===== config.mk =====
export PLATFORM = asap7
export DESIGN_NAME = fifo_bank_reader
export DESIGN_NICKNAME = d
export VERILOG_FILES = /design/src/rtl/fifo_bank_reader_pkg.sv /design/src/rtl/fifo_bank_reader_rr_arbiter.sv /design/src/rtl/fifo_bank_reader.sv
export SDC_FILE = /design/constraint.sdc
export NUM_CORES = 1
export LEC_CHECK = 0
export ABC_CLOCK_PERIOD_IN_PS = 644
export BUFFER_PORTS_ARGS = -buffer_cell BUFx2_ASAP7_75t_R
export CAP_MARGIN = 0
export CORE_UTILIZATION = 62
export CORNER = BC
export CTS_CLUSTER_DIAMETER = 40
export DETAILED_ROUTE_END_ITERATION = 12
export PLACE_DENSITY = 0.94
export SLEW_MARGIN = 20
export SYNTH_ARGS = -nofsm -noshare
export SYNTH_HDL_FRONTEND = slang
export SYNTH_SLANG_ARGS = --single-unit

===== constraint.sdc =====
# times in ps, capacitances in fF
create_clock -name clk -period 644 [get_ports clk]
set_input_delay 64.4 -clock clk [delete_from_list [all_inputs] [get_ports clk]]
set_output_delay 64.4 -clock clk [all_outputs]
set_load 1 [all_outputs]

===== src/rtl/fifo_bank_reader_pkg.sv =====
// Shared defaults for the FIFO-bank pop-side controller.
package fifo_bank_reader_pkg;
  localparam int DEF_NUM_FLOWS  = 16;
  localparam int DEF_DEPTH      = 10;
  localparam int DEF_DATA_WIDTH = 8;
endpackage


===== src/rtl/fifo_bank_reader_rr_arbiter.sv =====
// Combinational round-robin arbiter: grants the first requester after ptr, wrapping.
module rr_arbiter
  import fifo_bank_reader_pkg::*;
#(
  parameter  int NUM_FLOWS = DEF_NUM_FLOWS,
  localparam int IDX_WIDTH = $clog2(NUM_FLOWS + 1),
  localparam int SEL_WIDTH = $clog2(NUM_FLOWS)
) (
  input  logic [NUM_FLOWS-1:0] req,
  input  logic [IDX_WIDTH-1:0] ptr,
  output logic [NUM_FLOWS-1:0] gnt,
  output logic [IDX_WIDTH-1:0] gnt_idx,
  output logic                 gnt_valid
);

  always_comb begin
    gnt       = '0;
    gnt_idx   = '0;
    gnt_valid = 1'b0;
    // k = NUM_FLOWS revisits ptr itself last, so a lone requester at ptr is still served
    for (int k = 1; k <= NUM_FLOWS; k++) begin
      logic [SEL_WIDTH-1:0] sel;
      sel = SEL_WIDTH'((int'(ptr) + k) % NUM_FLOWS);
      if (!gnt_valid && req[sel]) begin
        gnt_valid = 1'b1;
        gnt_idx   = IDX_WIDTH'(sel);
        gnt[sel]  = 1'b1;
      end
    end
  end

endmodule


===== src/rtl/fifo_bank_reader.sv =====
// Pop-side controller for the per-flow FIFO bank: snooped occupancy, RR pop,
// registered dequeue port and consumer reinsert path sharing the pop flow-id bus.
module fifo_bank_reader
  import fifo_bank_reader_pkg::*;
#(
  parameter  int NUM_FLOWS  = DEF_NUM_FLOWS,
  parameter  int DEPTH      = DEF_DEPTH,
  parameter  int DATA_WIDTH = DEF_DATA_WIDTH,
  localparam int IDX_WIDTH  = $clog2(NUM_FLOWS + 1),
  localparam int CNT_WIDTH  = $clog2(DEPTH + 1)
) (
  input  logic                  clk,
  input  logic                  reset,
  input  logic                  i__push_valid,
  input  logic [IDX_WIDTH-1:0]  i__push_flow_id,
  input  logic                  i__push_flow_not_full,
  output logic                  o__pop,
  output logic [IDX_WIDTH-1:0]  o__pop_flow_id,
  input  logic [DATA_WIDTH-1:0] i__pop_data,
  input  logic                  i__pop_valid,
  output logic                  o__reinsert_valid,
  output logic [DATA_WIDTH-1:0] o__reinsert_data,
  output logic                  o__deq_valid,
  output logic [IDX_WIDTH-1:0]  o__deq_flow_id,
  output logic [DATA_WIDTH-1:0] o__deq_data,
  input  logic                  i__deq_ready,
  input  logic                  i__rein_valid,
  input  logic [IDX_WIDTH-1:0]  i__rein_flow_id,
  input  logic [DATA_WIDTH-1:0] i__rein_data,
  output logic                  o__rein_ready,
  output logic                  o__err
);

  logic [CNT_WIDTH-1:0] cnt [NUM_FLOWS];
  logic [NUM_FLOWS-1:0] nonempty, gnt;
  logic [IDX_WIDTH-1:0] ptr, gnt_idx;
  logic                 gnt_valid;
  logic                 push_acc, rein_in_range, rein_room, rein_fire, pop_fire;
  logic [CNT_WIDTH-1:0] rein_cnt;

  assign push_acc      = i__push_valid && i__push_flow_not_full;
  assign rein_in_range = i__rein_flow_id < IDX_WIDTH'(NUM_FLOWS);

  always_comb begin
    rein_cnt = '0;
    for (int f = 0; f < NUM_FLOWS; f++)
      if (i__rein_flow_id == IDX_WIDTH'(f)) rein_cnt = cnt[f];
  end

  assign rein_room = ({1'b0, rein_cnt}
                      + (CNT_WIDTH+1)'(push_acc && (i__push_flow_id == i__rein_flow_id)))
                     < (CNT_WIDTH+1)'(DEPTH);

  // Same-flow push and reinsert collide in the bank (push wins), so refuse the reinsert
  assign o__rein_ready = !reset && i__rein_valid && rein_in_range && rein_room
                         && !(i__push_valid && (i__push_flow_id == i__rein_flow_id));
  assign rein_fire     = o__rein_ready;
  assign pop_fire      = !reset && !rein_fire && (!o__deq_valid || i__deq_ready) && gnt_valid;

  assign o__pop            = pop_fire;
  assign o__reinsert_valid = rein_fire;
  assign o__reinsert_data  = rein_fire ? i__rein_data : '0;
  assign o__pop_flow_id    = rein_fire ? i__rein_flow_id : (pop_fire ? gnt_idx : '0);

  rr_arbiter #(.NUM_FLOWS(NUM_FLOWS)) u_arb (
    .req      (nonempty),
    .ptr      (ptr),
    .gnt      (gnt),
    .gnt_idx  (gnt_idx),
    .gnt_valid(gnt_valid)
  );

  for (genvar f = 0; f < NUM_FLOWS; f++) begin : g_cnt
    logic push_hit, rein_hit, pop_hit;
    logic [CNT_WIDTH-1:0] count;
    assign push_hit    = push_acc && (i__push_flow_id == IDX_WIDTH'(f));
    assign rein_hit    = rein_fire && (i__rein_flow_id == IDX_WIDTH'(f));
    assign pop_hit     = pop_fire && gnt[f];
    assign nonempty[f] = count != '0;
    assign cnt[f]      = count;
    always_ff @(posedge clk) begin
      if (reset) count <= '0;
      else       count <= count + CNT_WIDTH'(push_hit) + CNT_WIDTH'(rein_hit)
                                - CNT_WIDTH'(pop_hit);
    end
  end

  always_ff @(posedge clk) begin
    if (reset) begin
      o__deq_valid   <= 1'b0;
      o__deq_flow_id <= '0;
      o__deq_data    <= '0;
      o__err         <= 1'b0;
      ptr            <= IDX_WIDTH'(NUM_FLOWS - 1);
    end else begin
      if (pop_fire) begin
        o__deq_valid   <= 1'b1;
        o__deq_flow_id <= gnt_idx;
        o__deq_data    <= i__pop_data;
        ptr            <= gnt_idx;
      end else if (i__deq_ready) begin
        o__deq_valid   <= 1'b0;
        o__deq_flow_id <= '0;
        o__deq_data    <= '0;
      end
      if (pop_fire && !i__pop_valid) o__err <= 1'b1;
    end
  end

endmodule


==> flow_summary.toml, run 1 <==
[worst_setup_path]
crit_type = "flip-flop to flip-flop"
r2r-end = "g_cnt[5].count[2]$_SDFF_PP0_"
crit-reg2reg-launch = "ptr[1]$_SDFFE_PP1P_"
crit_chain = "BUFx3, OA21x2, NOR2x1, OR4x1, OA211x2, NOR2x2, AND4x1, BUFx3, AND3x1, AO222x2, NOR3x1, AO21x1, INVx2, AO21x1, FAx1, FAx1, XNOR2x2, XNOR2x2, AND2x2"
end_kind = "flip-flop"
required_ps = 688
r2r_slack_ps = 44
crit_arrival_ps = 644
cp_max_fo = 32
startpoint_type = "flip-flop"
cp_slowest_cell = "AND3x1"
slowest_delay_ps = 50
rr_worst_depth = 19
critical_path.startpoint = "ptr[1]$_SDFFE_PP1P_"

[sta]
slew_viol_final = 0
hold_viol = 0
fin_skew_ps = 4.66
setup_viol_count_final = 0
period_share_pct = 93.2
worstMarginPinSlew_ps = 140
slew_headroom_pct = 56.3
min_period_ps = 600
grt_setup_unrepaired = "no"
tns_ps = 0
fmax_mhz = 1670

[floorplanning]
fp.dieH_um = 17.3
io_pins = 64
core_um2 = 230
die_w_um = 17.3
rows = 56
start_util_pct = 62.8
die-area_um2 = 298

[layout]
instances_no_fill = 1359
fill_cells = 991
drive_above_1_share_pct = 27.7
layout.nets = 1307
seq_area_um2 = 23.9
multiInputGateArea_um2 = 106
n_antenna_cell = 0
syn_to_final_growth_pct = 2.23

[clock_network]
cts_tree = "done"
clock_path_buffers = 2
cts_sinks = 82
cts-buffers-inserted = 9
cts_resized = 0
clk_pin_slew_worst_paths_ps = 21
cts_setup_buffers = 0
clkLatencyLatePin_ps = 52
hold_buffers = 0
cts-htree-levels = 3
root_buffer = "BUFx4"

[pwr]
power_density_mw_per_mm2 = 19500
ir_drop_uv = 8540
leakage_nw = 98.6
pwr-share-clk_pct = 5.3
p_int_mw = 1.42
pwr-share-comb_pct = 81.6
seq_power_share_pct = 13.0
switching_share_pct = 50.9
p_sw_mw = 1.47

[detailed_routing]
routed_wl_mm = 3.64
drc = 0
drtPass1Iterations = 4
drt_first_iter_violations = 551
viasPerCell = 9.36
drtAntennaViolNets = 0
wl_per_cell_um = 2.68
vias = 12700

[hold_path]
hold_class = "input port to flip-flop"
holdPathEnd = "o__deq_data[7]$_SDFFE_PP0P_"
hold_depth = 3
min-delay-start = "i__pop_data[7]"

[synthesis]
yosys_warnings = 1
synthTopCellsByArea = "DFFHQNx1, OR3x1, AND3x1"
synth_top_area_share_pct = 16.5
dominantRegCellSynth = "DFFHQNx1"
synth.cell_area_um2 = 145
async_reset_ff_share_pct = 0
yosysSeqAreaShare_pct = 16.5
synth_top_area_cell = "DFFHQNx1"
synthCells = 1254
synth-seq-cells = 82
syn_avg_cell_area_um2 = 0.115
ys_types = 48

[global_route]
grt_pass1_wl_mm = 5.60
grt_pass1_vias = 11000
grt_max_degree = 59
gr-total-overflow = 0
grt_util_all_layers_pct = 14.2

[placed_design]
hpwlAfterDp_mm = 2.65
place_inst = 1343
portBuffers = 61
finalWeightedCongestion = 0.677

[outcome]
outcome = "complete, no violations"

[flow_run]
drv_cap = 0
routing by layer:
layer | GRT usage, % | up-vias | wire, µm
M4 | 4.97 | 224 | 684
M3 | 29.6 | 1448 | 1800
M2 | 30.8 | 6523 | 994
M7 | 0.0189 | - | 0
M5 | 3.64 | 8 | 149
M6 | 0.0835 | 0 | 4
M1 | - | 4519 | -
critical path: cells and delay by family (launching register included):
kind	cells	cell delay (ps)
adder cells (fa/ha/maj)	2	53
AND/OR/NAND/NOR	7	200
AO/OA/AOI/OAI	5	148
flip-flops	1	44
buffers and inverters	3	76
XOR/XNOR	2	49
cell usage in the layout (no fill, tap or decap), drive strengths merged, types with 32 or more instances in the layout:
cell and instances:
NOR2 45, AO221 33, INV 139, DFFHQN 82, AND3 79, FA 32, BUF 92, XNOR2 40
OA21 38, AND4 37, AND2 73, AO21 70, OR3 125, NAND2 66
per-stage QoR:
step	util (%)	setup slack (ps)	cell area, µm²	hold WS [ps]	power (mW)
finish	64.2	43.9	148	28.0	2.88
global route	64.2	28.6	148	26.0	2.95
global placement	63.1	62.7	145	41.8	2.65
floorplan	-	136	145	41.1	2.49
CTS	64.2	57.1	148	27.4	2.84
detailed placement	63.1	54.6	145	42.1	2.68
kinds of logic after synthesis:
group / share of synthesized area (%)
fa+ha+maj: 4.52
buf+inv: 10.1
simple gates: 33.6
xor+xnor: 4.55
compound gates: 30.6
other cells: 0.0303
flops: 16.5
power by group through the flow:
| stage | registers [mW] | logic (mW) | clock network [mW] |
|---|---|---|---|
| 2_1_floorplan | 0.362 | 2.13 | 0 |
| 3_3_place_gp | 0.380 | 2.27 | 0 |
| 3_5_place_dp | 0.381 | 2.30 | 0 |
| 4_1_cts | 0.373 | 2.31 | 0.153 |
| 5_1_grt | 0.379 | 2.41 | 0.158 |
| 6_report | 0.376 | 2.35 | 0.154 |
synth_stat cells (2+ instances only):
cell type / n
AND2x2: 73
AND3x1: 79
AND4x1: 35
AND4x2: 2
AND5x1: 18
AND5x2: 6
AO211x2: 3
AO21x1: 70
AO221x1: 33
AO222x2: 22
AO22x1: 13
AO22x2: 2
AO32x1: 31
AOI211x1: 27
AOI21x1: 31
AOI221x1: 7
AOI22x1: 14
BUFx12f: 2
BUFx2: 77
BUFx3: 18
BUFx4f: 3
BUFx6f: 4
DFFHQNx1: 82
FAx1: 32
INVx1: 134
NAND2x1: 66
NAND3x1: 4
NOR2x1: 44
NOR3x1: 10
OA211x2: 11
OA21x2: 38
OA222x2: 4
OA22x2: 10
OA31x2: 2
OA33x2: 7
OAI21x1: 22
OR2x2: 24
OR3x1: 123
OR4x1: 21
OR5x1: 3
XNOR2x2: 40
worst max path at each step:
stage / endpoint / slack [ps] / cells past startpoint
after global routing: g_cnt[15].count[2]$_SDFF_PP0_ / 29 / 19
after CTS: g_cnt[15].count[2]$_SDFF_PP0_ / 57 / 19
final: g_cnt[5].count[2]$_SDFF_PP0_ / 44 / 19
after floorplan: g_cnt[5].count[2]$_SDFF_PP0_ / 136 / 23
after detailed placement: g_cnt[15].count[2]$_SDFF_PP0_ / 55 / 19
after global placement: g_cnt[15].count[2]$_SDFF_PP0_ / 63 / 19
registers in the layout (all words and copies together), names as in the netlist:
register and flops:
g_cnt.count 64, o__deq_data 8, o__deq_flow_id 4, ptr 4
o__deq_valid 1, o__err 1
final cells by class:
cell class,count,share of cell area (%)
multi-input cells,931,71.7
flip-flops and latches,82,16.2
repair buffers,80,4.21
inverters,136,4.06
well taps,112,2.21
clock buffers,12,1.13
clock inverters,4,0.454
tie cells,2,0.0592
Power figures use the tool's default switching activity.
==> inputs of run 2 (changes only) <==
--- a/config.mk
+++ b/config.mk
@@ -8,11 +8,11 @@
 export ABC_CLOCK_PERIOD_IN_PS = 644
 export BUFFER_PORTS_ARGS = -buffer_cell BUFx2_ASAP7_75t_R
 export CAP_MARGIN = 0
-export CORE_UTILIZATION = 62
+export CORE_UTILIZATION = 40
 export CORNER = BC
 export CTS_CLUSTER_DIAMETER = 40
 export DETAILED_ROUTE_END_ITERATION = 12
-export PLACE_DENSITY = 0.94
+export PLACE_DENSITY = 0.69
 export SLEW_MARGIN = 20
 export SYNTH_ARGS = -nofsm -noshare
 export SYNTH_HDL_FRONTEND = slang
==> run 2 against run 1 <==
Against the previous run: critical path type unchanged; worst setup slack worse by 2.2 ps; core utilization down 23 points; sequential power up 1%; register-to-register slack worse by 2 ps; sequential cell count unchanged; die area up 48%; routed wire length up 6.0%.
==> flow_summary.toml, run 2 (synthesis gave the netlist of run 1 again) <==
[detailed_routing]
drc = 0
wl_per_cell_um = 2.78
wl_m3_mm = 1.86
drt_first_iter_violations = 488
drtAntennaViolNets = 0
wl_m2_mm = 1.30
dr_wl_m4_um = 562
drtPass1Iterations = 5
vias = 12700
viasPerCell = 9.13
routed_wl_mm = 3.86

[layout]
largest_register_ffs = 64
instances_no_fill = 1388
layout_commonest_cell = "INVx1"
final_cell_mix = "INVx1, OR3x1, DFFHQNx1"
n_antenna_cell = 0
design_area_um2 = 149
layout.nets = 1308
drive_above_1_share_pct = 27.8
top_register = "g_cnt.count"
largestRegisters = "g_cnt.count (64), o__deq_data (8)"
fill_cells = 1845
syn_to_final_growth_pct = 2.82

[hold_path]
hold_depth = 3
hold_class = "input port to flip-flop"
holdPathEnd = "o__deq_data[7]$_SDFFE_PP0P_"
min-delay-start = "i__pop_data[7]"

[flow_run]
drv_cap = 0

[outcome]
outcome = "complete, no violations"

[sta]
setup_viol_count_final = 0
worstMarginPinSlew_ps = 120
grt_setup_unrepaired = "no"
fmax_mhz = 1660
hold_viol = 0
min_period_ps = 602
tns_ps = 0
fin_skew_ps = 5.62
fin_ws_ps = 41.8
slew_viol_final = 0
slew_headroom_pct = 62.5
period_share_pct = 93.5

[clock_network]
root_buffer = "BUFx4"
hold_buffers = 0
cts_resized = 0
cts-buffers-inserted = 9
cts_sinks = 82
clk_pin_slew_worst_paths_ps = 24
cts_tree = "done"
clkLatencyLatePin_ps = 52
cts_setup_buffers = 0
clock_path_buffers = 2
cts-htree-levels = 3

[floorplanning]
die-area_um2 = 441
io_pins = 64
core_um2 = 358
die_w_um = 21.0
start_util_pct = 40.3
fp.dieH_um = 21.0
rows = 70

[placed_design]
portBuffers = 61
hpwlAfterDp_mm = 2.88
place_area_um2 = 146
finalWeightedCongestion = 0.682
place_ws_ps = 47.2
place_inst = 1372

[global_route]
grt_pass1_vias = 11000
gr-total-overflow = 0
grt_util_all_layers_pct = 10.4
grt_pass1_wl_mm = 5.85
grt_max_degree = 73

[worst_setup_path]
r2r-end = "g_cnt[0].count[2]$_SDFF_PP0_"
critical_path.startpoint = "ptr[1]$_SDFFE_PP1P_"
crit_type = "flip-flop to flip-flop"
required_ps = 688
crit_chain = "BUFx6f, AND5x1, AOI211x1, OA33x2, OA211x2, NOR2x2, AND4x1, AND4x1, AND2x2, OR3x4, INVx3, OA31x2, AO21x1, FAx1, FAx1, XNOR2x2, XNOR2x2, AND2x2"
startpoint_type = "flip-flop"
path_buf_inv = 2
r2r_slack_ps = 42
cp_max_fo = 35
crit_arrival_ps = 646
crit-reg2reg-launch = "ptr[1]$_SDFFE_PP1P_"
rr_worst_depth = 18
end_kind = "flip-flop"
cp_slowest_cell = "DFFHQNx1"
path_delay_family = "simple AND/OR/NAND/NOR gates"
slowest_delay_ps = 77

[pwr]
leakage_nw = 98.3
power_density_mw_per_mm2 = 19300
ir_drop_uv = 6780
power_mw = 2.87
run 2: worst max path at each step:
stage                                   endpoint  slack, ps  depth (start not counted)
finish              g_cnt[0].count[2]$_SDFF_PP0_         42                         18
global route        g_cnt[0].count[2]$_SDFF_PP0_         26                         18
CTS                 g_cnt[0].count[2]$_SDFF_PP0_         49                         18
detailed placement  g_cnt[0].count[2]$_SDFF_PP0_         47                         18
global placement    g_cnt[0].count[2]$_SDFF_PP0_         53                         18
floorplan           g_cnt[5].count[2]$_SDFF_PP0_        136                         23
run 2: per-stage QoR:
step	hold slack (ps)	utilization, %
finish	27.1	41.5
global route	24.9	41.5
CTS	26.2	41.5
detailed placement	42.4	40.9
global placement	42.0	40.9
floorplan	41.1	-
run 2: final cells by class:
| cell class | instances | area (µm²) | share of cell area, % |
|---|---|---|---|
| clock buffers | 11 | 1.27 | 0.854 |
| clock inverters | 5 | 0.948 | 0.638 |
| inverters | 136 | 5.99 | 4.03 |
| multi-input cells | 931 | 106 | 71.3 |
| flip-flops and latches | 82 | 23.9 | 16.1 |
| well taps | 140 | 4.08 | 2.75 |
| tie cells | 2 | 0.0875 | 0.0589 |
| repair buffers | 81 | 6.37 | 4.29 |
run 2: layer usage:
layer,global-route usage (%),vias up,share of wire (%)
M2,23.8,6752,34
M3,20.5,1217,48
M5,2.79,2,3.5
M6,0.0288,2,0.026
M7,0.0644,-,0.052
M1,-,4521,-
M4,3.36,178,15
run 2: where the power goes:
| part | total [mW] | switching [mW] | internal [mW] |
|---|---|---|---|
| Combinational | 2.35 | 1.30 | 1.05 |
| Clock | 0.137 | 0.0825 | 0.0547 |
| Sequential | 0.380 | 0.0860 | 0.294 |
run 2: worst min-delay path, cell delays in order:
cell	delay, ps
BUFx2	11
NAND2x1	9
AOI21x1	8
==> inputs of run 3 (changes only) <==
--- a/config.mk
+++ b/config.mk
@@ -8,6 +8,7 @@
 export ABC_CLOCK_PERIOD_IN_PS = 644
 export BUFFER_PORTS_ARGS = -buffer_cell BUFx2_ASAP7_75t_R
 export CAP_MARGIN = 0
+export CORE_ASPECT_RATIO = 0.7
 export CORE_UTILIZATION = 40
 export CORNER = BC
 export CTS_CLUSTER_DIAMETER = 40
==> run 3 against run 2 <==
Against the previous run: critical path depth increased by 1; worst setup slack got worse by 11 ps; register-to-register slack got worse by 11 ps; global-route usage increased by 0.41 points; routed wire length increased by 6.1%; critical endpoint is now g_cnt[15].count[2]$_SDFF_PP0_.
==> flow_summary.toml, run 3 (synthesis gave the netlist of run 1 again) <==
[placed_design]
portBuffers = 61
finalWeightedCongestion = 0.641
hpwlAfterDp_mm = 3.07
place_ws_ps = 54.5

[clock_network]
hold_buffers = 0
cts_tree = "done"
cts-htree-levels = 3
root_buffer = "BUFx8"
clkLatencyLatePin_ps = 45
cts_setup_buffers = 0
cts_resized = 0
clk_pin_slew_worst_paths_ps = 18
cts-buffers-inserted = 9
clock_path_buffers = 2
cts_sinks = 82

[worst_setup_path]
endpoint = "g_cnt[15].count[2]$_SDFF_PP0_"
cp.depth = 19
r2r-end = "g_cnt[15].count[2]$_SDFF_PP0_"
cp_slowest_cell = "OR3x4"
cp_max_fo = 36
path_buf_inv = 3
crit_arrival_ps = 650
crit-reg2reg-launch = "ptr[0]$_SDFFE_PP1P_"
crit_type = "flip-flop to flip-flop"
crit_chain = "BUFx6f, AND2x2, XNOR2x2, AND2x2, AO22x2, OA21x2, AND4x1, AND4x1, AND2x2, OR3x4, INVx3, OA31x2, NOR2x1, FAx1, INVx1, FAx1, XNOR2x2, XNOR2x2, AND2x2"
rr_worst_depth = 19
path_delay_family = "simple AND/OR/NAND/NOR gates"
r2r_slack_ps = 31
startpoint_type = "flip-flop"
critical_path.startpoint = "ptr[0]$_SDFFE_PP1P_"
crit_top_cell = "AND2x2"
end_kind = "flip-flop"
required_ps = 680
slowest_delay_ps = 45

[global_route]
grt_pass1_vias = 10600
grt_pass1_wl_mm = 6.05
grt_util_all_layers_pct = 10.8
grt_max_degree = 72
gr-total-overflow = 0

[floorplanning]
core_um2 = 355
io_pins = 64
start_util_pct = 40.7
die-area_um2 = 442
rows = 58
fp.dieH_um = 17.9
die_w_um = 24.7

[sta]
grt_setup_unrepaired = "no"
fin_skew_ps = 3.82
period_share_pct = 95.3
setup_viol_count_final = 0
min_period_ps = 613
fmax_mhz = 1630
fin_ws_ps = 30.5
tns_ps = 0
worstMarginPinSlew_ps = 173
slew_viol_final = 0
whs_ps = 34.8
hold_viol = 0
slew_headroom_pct = 45.9

[pwr]
leakage_nw = 99.4
power_density_mw_per_mm2 = 19900
ir_drop_uv = 7370

[layout]
drive_above_1_share_pct = 27.8
largest_register_ffs = 64
largestRegisters = "g_cnt.count (64), o__deq_data (8)"
layout.nets = 1308
layout_commonest_cell = "INVx1"
top_register = "g_cnt.count"
syn_to_final_growth_pct = 2.84
final_cell_mix = "INVx1, OR3x1, DFFHQNx1"
n_antenna_cell = 0

[detailed_routing]
drtAntennaViolNets = 0
drc = 0
viasPerCell = 9.46
drtPass1Iterations = 4
wl_m3_mm = 1.69
routed_wl_mm = 4.09
vias = 12900
wl_per_cell_um = 3.00
drt_first_iter_violations = 437
wl_m2_mm = 1.47
dr_wl_m4_um = 818

[hold_path]
min-delay-start = "i__pop_data[1]"
hold_class = "input port to flip-flop"

[outcome]
outcome = "complete, no violations"

[flow_run]
drv_cap = 0
## run 3: per-layer routing
layer	vias to the layer above	share of wire [%]	track usage, %
M1	4524	-	-
M2	6793	36	27.9
M3	1415	41	18.0
M5	6	2.4	1.64
M6	0	0.22	0.180
M4	163	20	5.39
M7	-	0	0
## run 3: final cells by class
cell class	instances	area (µm²)
clock buffer	11	2.25
timing repair buffer	81	6.37
fill	1670	207
multi-input combinational	931	106
clock inverter	5	0.700
inverter	136	5.99
tap	116	3.38
tie	2	0.0875
sequential	82	23.9
## run 3: worst min-delay path by stage
stage	end	slack, ps	cells after the start
2_1_floorplan	o__deq_flow_id[2]$_SDFFE_PP0P_	41	2
3_5_place_dp	o__deq_flow_id[3]$_SDFFE_PP0P_	42	2
4_1_cts	o__deq_data[4]$_SDFFE_PP0P_	34	3
5_1_grt	o__deq_data[1]$_SDFFE_PP0P_	34	3
6_report	o__deq_data[1]$_SDFFE_PP0P_	35	3
3_3_place_gp	o__deq_flow_id[2]$_SDFFE_PP0P_	42	2
## run 3: report_power, final
part	switching (mW)	leakage (nW)	internal (mW)	total, mW
Sequential	0.0799	13.3	0.295	0.375
Clock	0.0833	2.44	0.100	0.183
Combinational	1.35	83.6	1.05	2.40
Total	1.51	99.4	1.45	2.96
## run 3: worst min-delay path, stage by stage
cell and delay [ps]:
BUFx2 11, NAND2x1 9, AOI21x1 8
## run 3: per-stage QoR
step | area [µm²] | instances | util [%] | power (mW)
finish | 149 | 1364 | 41.8 | 2.96
global route | 149 | 1364 | 41.8 | 3.03
CTS | 149 | 1364 | 41.8 | 2.91
detailed placement | 146 | 1348 | 41.0 | 2.73
global placement | 146 | 1348 | 41.0 | 2.72
floorplan | 145 | 1255 | - | 2.49
